File: src/rtl/vga_pkg.sv
// rtl/vga_pkg.sv - VGA 640x480 timing and Hack screen geometry constants
package vga_pkg;

    localparam int H_VISIBLE = 640;
    localparam int H_FRONT   = 16;
    localparam int H_SYNC    = 96;
    localparam int H_BACK    = 48;
    localparam int H_TOTAL   = H_VISIBLE + H_FRONT + H_SYNC + H_BACK;

    localparam int V_VISIBLE = 480;
    localparam int V_FRONT   = 10;
    localparam int V_SYNC    = 2;
    localparam int V_BACK    = 33;
    localparam int V_TOTAL   = V_VISIBLE + V_FRONT + V_SYNC + V_BACK;

    localparam int SCR_W         = 512;
    localparam int SCR_H         = 256;
    localparam int WORDS_PER_ROW = 32;
    localparam int ADDR_W        = 13;
    localparam int CNT_W         = 10;

    typedef logic [CNT_W-1:0] cnt_t;

    function automatic cnt_t wrap_inc(input cnt_t v, input int total);
        return (int'(v) == total - 1) ? '0 : v + 1'b1;
    endfunction

endpackage

File: src/rtl/vga_timing.sv
// rtl/vga_timing.sv - h/v counters with registered hsync, vsync and video_on
module vga_timing
    import vga_pkg::*;
#(
    parameter int H_VIS = vga_pkg::H_VISIBLE,
    parameter int H_FP  = vga_pkg::H_FRONT,
    parameter int H_SYN = vga_pkg::H_SYNC,
    parameter int H_BP  = vga_pkg::H_BACK,
    parameter int V_VIS = vga_pkg::V_VISIBLE,
    parameter int V_FP  = vga_pkg::V_FRONT,
    parameter int V_SYN = vga_pkg::V_SYNC,
    parameter int V_BP  = vga_pkg::V_BACK
) (
    input  logic             clk_i,
    input  logic             rst_n_i,
    output logic [CNT_W-1:0] h_count_o,
    output logic [CNT_W-1:0] v_count_o,
    output logic [CNT_W-1:0] h_next_o,
    output logic [CNT_W-1:0] v_next_o,
    output logic             hsync_o,
    output logic             vsync_o,
    output logic             video_on_o
);

    localparam int HT = H_VIS + H_FP + H_SYN + H_BP;
    localparam int VT = V_VIS + V_FP + V_SYN + V_BP;

    logic [CNT_W-1:0] h_q, h_d, v_q, v_d;
    logic             hsync_q, vsync_q, video_on_q;

    always_comb begin
        h_d = wrap_inc(h_q, HT);
        v_d = v_q;
        if (int'(h_q) == HT - 1) begin
            v_d = wrap_inc(v_q, VT);
        end
    end

    // Sync/video flags are registered from the current count, so they lag it by one cycle.
    always_ff @(posedge clk_i or negedge rst_n_i) begin
        if (!rst_n_i) begin
            h_q        <= '0;
            v_q        <= '0;
            hsync_q    <= 1'b1;
            vsync_q    <= 1'b1;
            video_on_q <= 1'b0;
        end else begin
            h_q        <= h_d;
            v_q        <= v_d;
            hsync_q    <= !((int'(h_q) >= H_VIS + H_FP) && (int'(h_q) < H_VIS + H_FP + H_SYN));
            vsync_q    <= !((int'(v_q) >= V_VIS + V_FP) && (int'(v_q) < V_VIS + V_FP + V_SYN));
            video_on_q <= (int'(h_q) < H_VIS) && (int'(v_q) < V_VIS);
        end
    end

    assign h_count_o  = h_q;
    assign v_count_o  = v_q;
    assign h_next_o   = h_d;
    assign v_next_o   = v_d;
    assign hsync_o    = hsync_q;
    assign vsync_o    = vsync_q;
    assign video_on_o = video_on_q;

endmodule

File: src/rtl/vram_scanout.sv
// rtl/vram_scanout.sv - VGA scanout of the 512x256 1-bpp screen from the VRAM primary port
module vram_scanout
    import vga_pkg::*;
#(
    parameter int H_VIS      = vga_pkg::H_VISIBLE,
    parameter int H_FP       = vga_pkg::H_FRONT,
    parameter int H_SYN      = vga_pkg::H_SYNC,
    parameter int H_BP       = vga_pkg::H_BACK,
    parameter int V_VIS      = vga_pkg::V_VISIBLE,
    parameter int V_FP       = vga_pkg::V_FRONT,
    parameter int V_SYN      = vga_pkg::V_SYNC,
    parameter int V_BP       = vga_pkg::V_BACK,
    parameter int WIN_X      = 64,
    parameter int WIN_Y      = 112,
    parameter int LATENCY    = 3,
    parameter int FETCH_LEAD = 4
) (
    input  logic              clk,
    input  logic              rst_n,
    output logic              p_read,
    output logic [ADDR_W-1:0] p_addr,
    input  logic [15:0]       p_dout,
    output logic              hsync,
    output logic              vsync,
    output logic              video_on,
    output logic              pixel
);

    localparam int HT = H_VIS + H_FP + H_SYN + H_BP;
    localparam int VT = V_VIS + V_FP + V_SYN + V_BP;

    logic [CNT_W-1:0] h_cnt, v_cnt, h_nxt, v_nxt;

    vga_timing #(
        .H_VIS (H_VIS),
        .H_FP  (H_FP),
        .H_SYN (H_SYN),
        .H_BP  (H_BP),
        .V_VIS (V_VIS),
        .V_FP  (V_FP),
        .V_SYN (V_SYN),
        .V_BP  (V_BP)
    ) u_timing (
        .clk_i      (clk),
        .rst_n_i    (rst_n),
        .h_count_o  (h_cnt),
        .v_count_o  (v_cnt),
        .h_next_o   (h_nxt),
        .v_next_o   (v_nxt),
        .hsync_o    (hsync),
        .vsync_o    (vsync),
        .video_on_o (video_on)
    );

    logic              p_read_q;
    logic [ADDR_W-1:0] p_addr_q;
    logic [LATENCY-1:0] rd_dly_q;
    logic [15:0]       stage_q;
    logic [15:0]       shift_q;
    logic              pixel_q;

    int   lead_h, lead_v, lead_col, lead_row;
    logic fetch_hit;

    // Request decode looks at the position FETCH_LEAD pixels past the next count, so a
    // lead that crosses the line end still targets the line where the word is shown.
    always_comb begin
        lead_h = int'(h_nxt) + FETCH_LEAD;
        lead_v = int'(v_nxt);
        if (lead_h >= HT) begin
            lead_h = lead_h - HT;
            lead_v = (lead_v == VT - 1) ? 0 : lead_v + 1;
        end
        lead_col  = lead_h - WIN_X;
        lead_row  = lead_v - WIN_Y;
        fetch_hit = (lead_row >= 0) && (lead_row < SCR_H) && (lead_v < V_VIS) &&
                    (lead_col >= 0) && (lead_col < SCR_W) && (lead_col[3:0] == 4'd0);
    end

    int          col, row;
    logic        in_win, load;
    logic [15:0] pix_word;

    always_comb begin
        col      = int'(h_cnt) - WIN_X;
        row      = int'(v_cnt) - WIN_Y;
        in_win   = (row >= 0) && (row < SCR_H) && (col >= 0) && (col < SCR_W) &&
                   (int'(h_cnt) < H_VIS) && (int'(v_cnt) < V_VIS);
        load     = in_win && (col[3:0] == 4'd0);
        pix_word = load ? stage_q : shift_q;
    end

    // The shifter loads and emits bit 0 in the same cycle so pixel stays aligned with hsync.
    always_ff @(posedge clk or negedge rst_n) begin
        if (!rst_n) begin
            p_read_q <= 1'b0;
            p_addr_q <= '0;
            rd_dly_q <= '0;
            stage_q  <= '0;
            shift_q  <= '0;
            pixel_q  <= 1'b0;
        end else begin
            p_read_q <= fetch_hit;
            if (fetch_hit) begin
                p_addr_q <= {lead_row[7:0], lead_col[8:4]};
            end
            rd_dly_q[0] <= p_read_q;
            for (int i = 1; i < LATENCY; i++) begin
                rd_dly_q[i] <= rd_dly_q[i-1];
            end
            if (rd_dly_q[LATENCY-1]) begin
                stage_q <= p_dout;
            end
            shift_q <= {1'b0, pix_word[15:1]};
            pixel_q <= in_win & pix_word[0];
        end
    end

    assign p_read = p_read_q;
    assign p_addr = p_addr_q;
    assign pixel  = pixel_q;

endmodule

File: config.mk
export PLATFORM = ihp-sg13g2
export DESIGN_NAME = vram_scanout
export DESIGN_NICKNAME = d
export VERILOG_FILES = /design/src/rtl/vga_pkg.sv /design/src/rtl/vga_timing.sv /design/src/rtl/vram_scanout.sv
export SDC_FILE = /design/constraint.sdc
export NUM_CORES = 1
export LEC_CHECK = 0
export BUFFER_PORTS_ARGS = -buffer_cell sg13g2_buf_2
export CAP_MARGIN = 10
export CORE_MARGIN = 20
export CORE_UTILIZATION = 59
export CTS_CLUSTER_DIAMETER = 60
export DETAILED_ROUTE_END_ITERATION = 10
export PLACE_DENSITY = 0.92
export SYNTH_ARGS = -nofsm -noshare
export SYNTH_HDL_FRONTEND = slang
export SYNTH_SLANG_ARGS = --single-unit
File: constraint.sdc
create_clock -name clk -period 2.6 [get_ports clk]
set_input_delay 0.52 -clock clk [delete_from_list [all_inputs] [get_ports clk]]
set_output_delay 0.52 -clock clk [all_outputs]
set_load 0.02 [all_outputs]
File: ihp-sg13g2_excerpts/config.mk
# Excerpt of ihp-sg13g2/config.mk
# A value set with ?= is a default, which the design's own settings replace.
export DONT_USE_CELLS += \
sg13g2_lgcp_1 \
sg13g2_sighold \
sg13g2_slgcp_1 \
sg13g2_dfrbp_2
export MIN_ROUTING_LAYER    ?= Metal2
export MAX_ROUTING_LAYER    ?= Metal5
File: ihp-sg13g2_excerpts/tech.lef
# Excerpt of ihp-sg13g2/lef/sg13g2_tech.lef
LAYER Metal1
  TYPE ROUTING ;
  DIRECTION HORIZONTAL ;
  PITCH 0.42 ;
  WIDTH 0.16 ;
END Metal1
LAYER Metal2
  TYPE ROUTING ;
  DIRECTION VERTICAL ;
  PITCH 0.48 ;
  WIDTH 0.20 ;
END Metal2
LAYER Metal3
  TYPE ROUTING ;
  DIRECTION HORIZONTAL ;
  PITCH 0.42 ;
  WIDTH 0.20 ;
END Metal3
LAYER Metal4
  TYPE ROUTING ;
  DIRECTION VERTICAL ;
  PITCH 0.48 ;
  WIDTH 0.20 ;
END Metal4
LAYER Metal5
  TYPE ROUTING ;
  DIRECTION HORIZONTAL ;
  PITCH 0.42 ;
  WIDTH 0.20 ;
END Metal5
# Excerpt of ihp-sg13g2/lef/sg13g2_stdcell.lef
SITE CoreSite
  CLASS CORE ;
  SIZE 0.48 BY 3.78 ;
END CoreSite
File: ihp-sg13g2_excerpts/setRC.tcl
# Excerpt of ihp-sg13g2/setRC.tcl
# Resistance in kohm and capacitance in pF, per um of wire. Final timing uses extracted values instead.
set_layer_rc -layer Metal2 -resistance 2.53519E-03 -capacitance 1.69121E-04
set_layer_rc -layer Metal3 -resistance 1.54329E-03 -capacitance 1.82832E-04
set_layer_rc -layer Metal4 -resistance 6.31424E-04 -capacitance 1.66454E-04
set_layer_rc -layer Metal5 -resistance 6.84051E-04 -capacitance 8.57431E-05
set_wire_rc -signal -resistance 2.07259E-03 -capacitance 1.73072E-04
set_wire_rc -clock -resistance 2.48603E-03 -capacitance 1.44812E-04
File: ihp-sg13g2_excerpts/cells.lib
/* Parts of the Liberty data used for synthesis and timing (excerpt, values as in the source).
   Cells: for some kinds of gate, the type with the most total area after synthesis of run 1. It
   also covers part of the worst setup path after synthesis of run 1. Delay tables are given for
   some arcs of that path, cut to the rows and columns near its slews and loads. Where several
   tables fit an arc's edges, the slowest sets its delay; tables that set no delay on this path are
   left out. Further tables are examples, with their first few index points only. Other cells,
   attributes and tables are omitted. */
/* ihp-sg13g2/lib/sg13g2_stdcell_typ_1p20V_25C.lib */
library (sg13g2_stdcell_typ_1p20V_25C) {
  delay_model : table_lookup;
  capacitive_load_unit (1,pf);
  leakage_power_unit : "1pW";
  time_unit : "1ns";
  voltage_unit : "1V";
  nom_temperature : 25;
  nom_voltage : 1.2;
  operating_conditions (sg13g2_stdcell_typ_1p20V_25C) {
    process : 1;
    temperature : 25;
    voltage : 1.2;
  }
  power_lut_template (POWER_7x7ds1) {
    variable_1 : input_transition_time;
    variable_2 : total_output_net_capacitance;
  }
  lu_table_template (TIMING_DELAY_7x7ds1) {
    variable_1 : input_net_transition;
    variable_2 : total_output_net_capacitance;
  }
  power_lut_template (passive_POWER_7x1ds1) {
    variable_1 : input_transition_time;
  }
  cell (sg13g2_a21oi_1) {
    area : 9.072;
    cell_leakage_power : 114.477;
    pin (Y) {
      direction : "output";
      function : "!((A1*A2)+B1)";
      max_capacitance : 0.3;
    }
    pin (A1) {
      direction : "input";
      capacitance : 0.00301392;
    }
    pin (A2) {
      direction : "input";
      capacitance : 0.00304949;
    }
    pin (B1) {
      direction : "input";
      capacitance : 0.00287829;
    }
  }
  cell (sg13g2_buf_16) {
    area : 45.36;
    pin (X) {
      direction : "output";
      function : "A";
      max_capacitance : 4.8;
      timing () {
        related_pin : "A";
        timing_sense : positive_unate;
        timing_type : combinational;
        cell_rise (TIMING_DELAY_7x7ds1) {
          index_1 ("0.0186, 0.0966");
          index_2 ("0.001, 0.3744, 0.624");
          values ( \
            "0.0559696, 0.129942, 0.174003", \
            "0.09361, 0.168776, 0.212744" \
          );
        }
      }
    }
    pin (A) {
      direction : "input";
      capacitance : 0.0170499;
    }
  }
  cell (sg13g2_dfrbpq_1) {
    area : 48.9888;
    cell_leakage_power : 510.516;
    pin (Q) {
      direction : "output";
      function : "IQ";
      max_capacitance : 0.3;
      timing () {
        related_pin : "CLK";
        timing_sense : non_unate;
        timing_type : rising_edge;
        cell_fall (TIMING_DELAY_7x7ds1) {
          index_1 ("0.0186, 0.0966");
          index_2 ("0.001, 0.0234");
          values ( \
            "0.154285, 0.209118", \
            "0.191894, 0.246853" \
          );
        }
      }
    }
    pin (CLK) {
      direction : "input";
      capacitance : 0.00276968;
      internal_power () {
        rise_power (passive_POWER_7x1ds1) {
          index_1 ("0.0186, 0.0966, 0.174");
          values ( \
            "0.0110468, 0.0106605, 0.0106869" \
          );
        }
      }
    }
    pin (D) {
      direction : "input";
      capacitance : 0.00141962;
    }
    pin (RESET_B) {
      direction : "input";
      capacitance : 0.00508666;
    }
    ff (IQ,IQN) {
      clear : "RESET_B'";
      clocked_on : "CLK";
      next_state : "D";
    }
  }
  cell (sg13g2_mux2_1) {
    area : 18.144;
    cell_leakage_power : 246.339;
    pin (X) {
      direction : "output";
      function : "(!S*A0)+(S*A1)";
      max_capacitance : 0.3;
      timing () {
        related_pin : "S";
        timing_sense : negative_unate;
        timing_type : combinational;
        when : "(A0 * !A1)";
        cell_rise (TIMING_DELAY_7x7ds1) {
          index_1 ("0.174, 0.3294");
          index_2 ("0.001, 0.0234");
          values ( \
            "0.169573, 0.238893", \
            "0.198968, 0.268352" \
          );
        }
      }
      internal_power () {
        related_pin : "S";
        rise_power (POWER_7x7ds1) {
          index_1 ("0.0186, 0.0966");
          index_2 ("0.001, 0.0234");
          values ( \
            "0.00907677, 0.00945737", \
            "0.00898543, 0.00934673" \
          );
        }
      }
    }
    pin (A0) {
      direction : "input";
      capacitance : 0.00278055;
    }
    pin (A1) {
      direction : "input";
      capacitance : 0.00288461;
    }
    pin (S) {
      direction : "input";
      capacitance : 0.00505031;
    }
  }
  cell (sg13g2_nand2_1) {
    area : 7.2576;
    cell_leakage_power : 81.2456;
    pin (Y) {
      direction : "output";
      function : "!(A*B)";
      max_capacitance : 0.3;
    }
    pin (A) {
      direction : "input";
      capacitance : 0.00288593;
    }
    pin (B) {
      direction : "input";
      capacitance : 0.00297812;
    }
  }
  cell (sg13g2_or3_1) {
    area : 12.7008;
    pin (X) {
      direction : "output";
      function : "(A+B+C)";
      max_capacitance : 0.3;
      timing () {
        related_pin : "A";
        timing_sense : positive_unate;
        timing_type : combinational;
        cell_fall (TIMING_DELAY_7x7ds1) {
          index_1 ("0.0186, 0.0966");
          index_2 ("0.001, 0.0234, 0.039");
          values ( \
            "0.132965, 0.207909, 0.245782", \
            "0.159973, 0.235072, 0.273302" \
          );
        }
      }
    }
    pin (A) {
      direction : "input";
      capacitance : 0.00259423;
    }
    pin (B) {
      direction : "input";
      capacitance : 0.00252763;
    }
    pin (C) {
      direction : "input";
      capacitance : 0.00240308;
    }
  }
  cell (sg13g2_xnor2_1) {
    area : 14.5152;
    cell_leakage_power : 194.767;
    pin (Y) {
      direction : "output";
      function : "!(A^B)";
      max_capacitance : 0.3;
    }
    pin (A) {
      direction : "input";
      capacitance : 0.00562179;
    }
    pin (B) {
      direction : "input";
      capacitance : 0.00508831;
    }
  }
}
# Use of the excerpt's cells after synthesis of run 1
# synth_cell_usage
cell_type	n	total_area_um2
dfrbpq_1	72	3527.2
mux2_1	45	816.5
xnor2_1	20	290.3
a21oi_1	18	163.3
nand2_1	19	137.9
or3_1	4	50.8
buf_16	1	45.4
types not in the excerpt (25)	171	1667.4
total	350	6698.7

# Worst setup path after synthesis of run 1, arc by arc
# No wires, ideal clock.
# synth_path_start
path_kind	register -> register
launch_clk_at_ns	0.0000
# synth_path_arcs
cell_type	pins	edge_in_out	in_slew_ns	load_pF	arc_delay_ns	t_out_ns
dfrbpq_1	CLK to Q	rise to fall	0.0000	0.0084	0.1635	0.1635
buf_8	A to X	fall to fall	0.0358	0.0236	0.0792	0.2427
or3_1	A to X	fall to fall	0.0250	0.0036	0.1437	0.3864
buf_4	A to X	fall to fall	0.0360	0.0225	0.0858	0.4721
nor4_2	B to Y	fall to rise	0.0326	0.0235	0.2463	0.7184
nand4_1	D to Y	rise to fall	0.2619	0.0212	0.3173	1.0358
mux2_1	S to X	fall to rise	0.2715	0.0031	0.1946	1.2304
nand4_1	D to Y	rise to fall	0.0337	0.0050	0.1203	1.3506
xor2_1	B to X	fall to rise	0.1089	0.0088	0.1281	1.4788
or3_1	C to X	rise to rise	0.1054	0.0026	0.1000	1.5787
and3_1	C to X	rise to rise	0.0250	0.0087	0.1313	1.7100
buf_8	A to X	rise to rise	0.0546	0.0326	0.0858	1.7958
buf_16	A to X	rise to rise	0.0312	0.0473	0.0712	1.8670
mux2_1	S to X	rise to fall	0.0262	0.0014	0.1431	2.0102
# synth_capture
t_arrival_ns	2.0102
required_ns	2.4779
path_slack_ns	0.4678

==> reports/results.txt, run 1 <==
Status: complete, but fails checks
Failing checks: fanout limit
Largest stage delay, worst path: 0.28 ns
Pins over their slew limit: 0
Top post-synthesis cells by count: dfrbpq_1 (72), mux2_1 (45), xnor2_1 (20)
R2r setup slk: 0.17 ns
Metal3 usage: 11.09%
DRT antenna net count: 0
Ys Warns: 1
GR peak layer: Metal2
Clock Path Buffers: 2
Cell count of the worst reg-to-reg path: 10
Main synth FF type: dfrbpq_1
Net Sw Frac: 14.09%
GR Util Metal4: 0.3868%
CP arrival: 2.64 ns
Most frequent cell after synthesis: dfrbpq_1
Synth-to-Final Area Change: 11.35%
Share of layout cells above drive strength 1: 13.54%
Via count: 2825
Sequential share of power: 64.9%
Post-CTS sizing: 0
Critical Path End Type: flop
Worst clock skew: 0.009256 ns
Die Wd: 146.6 um
Vias in the first global route: 2858
DRT Wirelength: 11600 um
Synth area leaders: dfrbpq_1 (53%), mux2_1 (12%), xnor2_1 (4.3%), a21oi_1 (2.4%), nand2_1 (2.1%)
Min-Delay Endpoint: rd_dly_q[1]
Num rows: 27
Clock Latency Late Sink: 0.34 ns
Cell area after layout: 7459 sq um
Syn Inst Count: 350
WP data required: 2.81 ns
Setup crit start kind: flop
DRC violations left: 0
Die span in y: 146.6 um
Yosys cell types: 32
Syn Area/Cell: 19.14 sq um
IO Port Bufs: 35
Hold_sp: rd_dly_q[0]
FF/Latch Area: 3527 sq um
Power share of the clock group: 34.0%
Clock sink count: 72
#FFs+latches synth: 72
Setup Buffers After CTS: 0
PwrDens: 307.1 nW/um^2
Fin worst setup slack: 0.1743 ns
Logic gate share of total power: 1.2%
Reg2reg start: u_timing.h_count_o[0]
Total gr overflow: 0
Clock transition at path regs: 0.03 ns
Metal2 usage: 20.07%
Hold path cells: 0
Die area: 21480 sq um
Worst Hold Class: reg2reg
Slew margin rel.: 87.34%
GRT Total Usage: 7.598%
WHS: 0.1955 ns
Routed vias/inst: 6.710
RR Endpoint: p_addr[5]
CP max FO: 8
Nets: 433
Multi-input gate area: 2838 sq um
Hold Violations, Final: 0
Largest net degree at the start of global routing: 17
Placer's final routability congestion estimate: 0.4954
Post-DR wirelength/cell: 27.55 um
Lkg Pwr: 260.7 nW
Post-synth top area cell: dfrbpq_1
First-pass GRT wire length: 18560 um
Hold_buf cts: 0
Slowest-stage cell, CP: a221oi_1
Drt initial violations: 156
Sequential cell area fraction in the yosys report: 52.65%
# diodes: 0
Hpwl dp: 8434 um
Slew @ Worst Pin: 0.3175 ns
Setup TNS: 0 ns
Maximum VDD drop: 3.287 mV
Max-cap violations: 0
Initial core utilization: 61.87%
FILL cells: 460
NetSw: 0.3228 mW
Final setup violation count: 0
Initial antenna violation count: 0
Setup CP Type: reg2reg
CTS root buffer: buf_4
Fin crit period: 2.426 ns
CTS Buf Count: 17
Worst path cell trace: a21oi_1 > nor2_1 > xnor2_1 > a221oi_1 > a21o_1 > nand4_1 > a21oi_2 > and3_1 > buf_4 > mux2_1
Core Region: 10830 sq um
RSZ-0062 raised after global routing: false
Top-area cell type share of the netlist area: 52.65%
Netlist Area Pre-Place: 6699 sq um
Final period utilization: 93.30%
DP Worst Slack: 0.1453 ns
Tap cells: 0
Initial DRT Pass Iterations: 4
Dpl cell area: 6993 sq um
CTS tree: built
I/O pin count: 36
Max-fanout violation count: 1
Internal power: 1.968 mW
Fmax achieved: 412.2 MHz
Max H-tree Level: 4
Synthesized Nets: 368
-- sequential cells by signal, indices dropped and copies added (netlist names) --
signal / flops
u_timing.video_on_o: 1
p_read: 1
pixel: 1
stage_q: 16
u_timing.v_count_o: 10
u_timing.h_count_o: 10
u_timing.vsync_o: 1
shift_q: 15
rd_dly_q: 3
p_addr: 13
u_timing.hsync_o: 1
-- worst max-delay path, delay by kind of cell (launching register included) --
family	cells	cell delay [ns]
flip-flops	1	0.27
AO/OA/AOI/OAI	4	0.75
XOR/XNOR	1	0.18
AND/OR/NAND/NOR	3	0.72
buffers and inverters	1	0.19
multiplexers	1	0.18
-- cell usage in the layout, fill, tap and decap left out, types with 13 or more instances in the layout --
cell	n
inv_1	26
xnor2_1	20
and2_1	13
dfrbpq_1	72
a21oi_1	18
buf_2	37
nand3_1	14
mux2_1	45
nor2_1	17
buf_8	16
buf_1	29
nand2_1	19
-- layout make-up --
type                            instances  share of cell area [%]
Sequential cell                        72                   47.29
Clock inverter                          8                  0.5838
Timing Repair Buffer                   67                   7.516
Inverter                               18                   1.314
Multi-Input combinational cell        239                   38.04
Clock buffer                           17                   5.254
-- metal layers --
metal | part of all wire [%] | routed length [um]
Metal5 | 0 | 0
Metal4 | 4.4 | 515
Metal3 | 40 | 4649
Metal2 | 55 | 6435
-- stage by stage --
stage / util, % / power (mW) / cells
after detailed placement: 64.59 / 1.528 / 392
after CTS: 68.61 / 2.298 / 417
final: 68.90 / 2.291 / 421
after global routing: 68.90 / 2.347 / 421
after floorplan: - / 1.502 / 350
after global placement: 64.59 / 1.526 / 392
-- worst max path at each step --
stage / startpoint / endpoint / slack, ns / cells past startpoint
floorplan: u_timing.h_count_o[7] / p_addr[10] / 0.47 / 13
global placement: u_timing.h_count_o[0] / p_addr[4] / 0.34 / 10
global route: u_timing.h_count_o[4] / p_addr[5] / 0.007 / 10
CTS: u_timing.h_count_o[0] / p_addr[5] / 0.10 / 10
finish: u_timing.h_count_o[0] / p_addr[5] / 0.17 / 10
detailed placement: u_timing.h_count_o[0] / p_addr[3] / 0.15 / 10
-- cell families (layout without fill, tap and decap cells) --
| logic type | after synthesis | count (layout) | synth area share (%) |
|---|---|---|---|
| xor+xnor | 25 | 25 | 5.417 |
| compound gates | 47 | 47 | 7.529 |
| buf+inv | 39 | 110 | 4.984 |
| flops | 72 | 72 | 52.65 |
| mux | 45 | 45 | 12.19 |
| simple gates | 122 | 122 | 17.23 |
-- power by group through the flow --
stage | combinational, mW | clock [mW] | sequential (mW)
after global placement | 0.0249 | 0 | 1.50
after global routing | 0.0287 | 0.833 | 1.48
after CTS | 0.0267 | 0.786 | 1.49
after floorplan | 0.0000405 | 0 | 1.50
final | 0.0264 | 0.778 | 1.49
after detailed placement | 0.0264 | 0 | 1.50
Note: power is estimated with default switching activity, not from simulation.
==> inputs of run 2 (changes only) <==
Settings changed: GPL_TIMING_DRIVEN set to 0.
==> reports/results.txt, run 2 (synthesis results as in run 1) <==
Status: complete, but fails checks
Failing checks: fanout limit
Largest net degree at the start of global routing: 17
NetSw: 0.3288 mW
Hold_buf cts: 0
Via count: 3013
R2r setup slk: 0.13 ns
Worst clock skew: 0.005887 ns
Clock Latency Late Sink: 0.33 ns
Nets: 462
Hpwl dp: 8972 um
Max-cap violations: 0
DRT Metal2 WL: 7030 um
Most frequent cells in the layout: dfrbpq_1 (72), buf_2 (48), mux2_1 (45), buf_1 (42), inv_1 (26)
CP Buf/Inv Count: 8
Slowest-stage cell, CP: or4_1
Design Power: 2.297 mW
Share of layout cells above drive strength 1: 17.33%
Maximum VDD drop: 3.234 mV
First-pass GRT wire length: 19740 um
Internal power: 1.968 mW
Initial antenna violation count: 0
Lkg Pwr: 250.1 nW
Max-fanout violation count: 1
Clock Path Buffers: 2
Worst Hold Class: reg2reg
Synth-to-Final Area Change: 16.58%
DR WL Metal3: 4964 um
Hold Violations, Final: 0
Setup CP Type: reg2reg
Initial core utilization: 61.87%
DRT Wirelength: 12910 um
IO Port Bufs: 35
Worst path cell trace: buf_2 > buf_2 > nand3_1 > buf_2 > or4_1 > buf_1 > nand2_1 > a221oi_1 > buf_2 > a21oi_1 > a21oi_1 > o21ai_1 > and3_1 > buf_8 > buf_16 > buf_4 > mux2_1
Tap cells: 0
Max reg flops: 16
Fin crit period: 2.472 ns
DRC violations left: 0
Routed vias/inst: 6.696
# diodes: 0
Final period utilization: 95.06%
Top cell by count, worst path: buf_2
PwrDens: 294.1 nW/um^2
Pins over their slew limit: 0
Initial DRT Pass Iterations: 4
Clock sink count: 72
Fmax achieved: 404.6 MHz
Slew margin rel.: 88.51%
I/O pin count: 36
Sequential share of power: 64.7%
WP data required: 2.82 ns
Die Wd: 146.6 um
Max H-tree Level: 4
Setup crit start kind: flop
CP max FO: 8
CTS tree: built
Largest stage delay, worst path: 0.21 ns
Final Util: 72.13%
GRT Total Usage: 8.236%
Vias in the first global route: 2932
Total gr overflow: 0
Logic gate share of total power: 1.2%
Clock transition at path regs: 0.04 ns
DRT antenna net count: 0
Commonest non-fill, non-tap cell in the layout: dfrbpq_1
CTS root buffer: buf_4
Top reg by flops: stage_q
Placer's final routability congestion estimate: 0.4965
Power share of the clock group: 34.1%
Num rows: 27
Drt initial violations: 265
DP Worst Slack: -0.3398 ns
Die span in y: 146.6 um
Setup TNS: 0 ns
Core Region: 10830 sq um
Slew @ Worst Pin: 0.2881 ns
Post-DR wirelength/cell: 28.70 um
Cell family with most CP delay: buffers and inverters
Routed length on Metal4: 873 um
Critical Path End Type: flop
CTS Buf Count: 17
RSZ-0062 raised after global routing: false
Die area: 21480 sq um
Net Sw Frac: 14.32%
WHS: 0.1934 ns
CP arrival: 2.69 ns
Fin worst setup slack: 0.1283 ns
Final setup violation count: 0
run 2: path summary, 6_finish.rpt:
check,startpoint,endpoint,cells past startpoint
min in group asynchronous,rst_n,u_timing.hsync_o,2
max,u_timing.h_count_o[2],p_addr[5],17
min,rd_dly_q[1],rd_dly_q[2],0
min reg2reg,rd_dly_q[1],rd_dly_q[2],0
max in group asynchronous,rst_n,u_timing.v_count_o[2],5
max reg2reg,u_timing.h_count_o[2],p_addr[5],17
run 2: power by group through the flow:
stage               combinational, mW  clock, mW  sequential [mW]
floorplan                   0.0000405          0             1.50
global placement               0.0212          0             1.50
detailed placement             0.0276          0             1.50
CTS                            0.0282      0.786             1.49
global route                   0.0305      0.828             1.48
finish                         0.0281      0.783             1.49
run 2: cell type report:
type                       count  area [sq um]
buffer                        21         237.7
clock buffer                  17         391.9
clock inverter                 8         43.55
fill                         416          3017
inverter                      18         97.98
multi-input combinational    239          2872
sequential                    72          3527
timing repair buffer          75         638.7
run 2: what timing repair did:
action / in CTS / in global routing
pin swaps: 4 / 8
gates resized for setup: 2 / 10
setup endpoints to repair: 10 / 8
setup buffers: 8 / 6
run 2: metrics by stage:
step,instance area [sq um],std cells
final,7809,450
after global placement,7016,385
after CTS,7717,444
after floorplan,6699,350
after global routing,7809,450
after detailed placement,7205,411
run 2: routing by layer:
layer	share of wire [%]	global-route usage (%)	up-vias
Metal2	54	22.91	1403
Metal4	6.8	0.4297	8
Metal5	0.34	0	-
Metal3	38	11.14	128
Metal1	-	-	1474
==> inputs of run 3 (changes only) <==
Settings changed: CORE_UTILIZATION 59 to 53, PLACE_DENSITY 0.92 to 0.88.
Clock period 2.6 ns to 2.17 ns, I/O delays scaled along.
==> reports/results.txt, run 3 (synthesis results as in run 1) <==
R2r setup slk: -0.21 ns
Total gr overflow: 0
Hold_buf cts: 0
Lkg Pwr: 310.9 nW
# diodes: 0
Initial antenna violation count: 0
DR WL Metal3: 5826 um
Clock sink count: 72
CP arrival: 2.59 ns
CP max FO: 8
Top reg by flops: stage_q
DRT antenna net count: 0
DRC violations left: 0
Routed vias/inst: 7.014
FF/Latch Area: 3538 sq um
DRT Wirelength: 15760 um
Tap cells: 0
Fin crit period: 2.376 ns
Cell count of the worst reg-to-reg path: 14
IO Port Bufs: 35
Setup TNS: -2.394 ns
Critical path origin: u_timing.h_count_o[2]
Final setup violation count: 14
Core Region: 12260 sq um
Setup CP Type: reg2reg
Post-route insts no fill: 498
CTS tree: built
Die area: 23230 sq um
FILL cells: 514
Largest net degree at the start of global routing: 17
First-pass GRT wire length: 22120 um
I/O pin count: 36
Final period utilization: 109.5%
Cell area after layout: 8334 sq um
GR peak layer: Metal2
RSZ-0062 raised after global routing: true
PwrDens: 330.1 nW/um^2
Critical Path End Type: flop
Placer's final routability congestion estimate: 0.5148
RR Endpoint: p_addr[5]
Post-DR wirelength/cell: 31.64 um
Setup crit start kind: flop
DP Worst Slack: -0.7137 ns
Min-Delay Endpoint: rd_dly_q[1]
Clock Latency Late Sink: 0.34 ns
Die span in y: 152.4 um
Max-cap violations: 0
Dpl cell area: 7198 sq um
Clock transition at path regs: 0.03 ns
Max reg flops: 16
Num rows: 29
Slew margin rel.: 84.02%
Die Wd: 152.4 um
GR Util Metal4: 1.181%
Vias in the first global route: 3243
Metal2 usage: 22.87%
Initial core utilization: 54.64%
Final Util: 67.97%
Nets: 510
CTS Buf Count: 17
Slew @ Worst Pin: 0.4008 ns
Max H-tree Level: 4
Initial DRT Pass Iterations: 4
Fin worst setup slack: -0.2063 ns
Metal3 usage: 11.21%
Hold path cells: 0
Max-fanout violation count: 1
Multi-input gate area: 2923 sq um
Hpwl dp: 9128 um
Dpl cells: 410
WP data required: 2.38 ns
CTS root buffer: buf_4
Pins over their slew limit: 0
Via count: 3493
Most frequent cells in the layout: buf_1 (85), dfrbpq_1 (66), buf_2 (46), mux2_1 (45), inv_1 (26)
Commonest non-fill, non-tap cell in the layout: buf_1
Design Power: 2.751 mW
Status: complete, but fails checks
Maximum VDD drop: 4.369 mV
Worst clock skew: 0.007954 ns
GRT Total Usage: 8.416%
Clock Path Buffers: 2
Hold Violations, Final: 0
Failing checks: fanout limit, setup timing
DRT Metal2 WL: 8074 um
Worst Hold Class: reg2reg
Hold_sp: rd_dly_q[0]
WHS: 0.1929 ns
Routed length on Metal4: 1833 um
Fmax achieved: 420.8 MHz
Synth-to-Final Area Change: 24.40%
Share of layout cells above drive strength 1: 20.28%
Drt initial violations: 344
Reg2reg start: u_timing.h_count_o[2]
run 3: cell count changes in the layout (fill, tap and decap cells not counted), sizes merged:
cell / change
buf: +48
run 3: repair_timing:
item	4_1_cts	5_1_grt
setup endpoints to repair	14	22
pin swaps	15	10
gates resized for setup	27	21
setup buffers	43	27
run 3: area by class of cell:
class | instances | share of cell area [%]
flip-flops and latches | 72 | 42.46
clock buffers | 17 | 4.703
repair buffers | 128 | 13.93
inverters | 18 | 1.176
clock inverters | 8 | 0.5225
plain buffers | 16 | 2.134
multi-input cells | 239 | 35.08
run 3: worst max path at each step:
| stage | to | slack [ns] | cells after the start |
|---|---|---|---|
| floorplan | p_addr[10] | 0.04 | 13 |
| global placement | p_addr[10] | -0.36 | 11 |
| detailed placement | p_addr[5] | -0.71 | 13 |
| CTS | p_addr[5] | 0.002 | 16 |
| global route | p_addr[5] | -0.34 | 15 |
| finish | p_addr[5] | -0.21 | 14 |
run 3: critical path: stages, from the launching register on:
cell	delay, ns
dfrbpq_2	0.19
buf_8	0.08
buf_1	0.12
a21oi_1	0.21
nor2_2	0.13
xnor2_1	0.16
a221oi_1	0.29
a21o_1	0.20
nand4_1	0.11
buf_2	0.12
a21oi_2	0.09
and3_2	0.22
buf_16	0.10
buf_16	0.07
mux2_1	0.16
run 3: routing by layer:
metal	share of wire [%]	vias to the layer above
Metal1	-	1574
Metal2	51	1635
Metal3	37	276
Metal4	12	8
Metal5	0.15	-
run 3: where the power goes:
| group | switching [mW] | internal (mW) |
|---|---|---|
| Sequential | 0 | 1.78 |
| Clock | 0.370 | 0.566 |
| Combinational | 0.0222 | 0.0109 |
| Total | 0.392 | 2.36 |
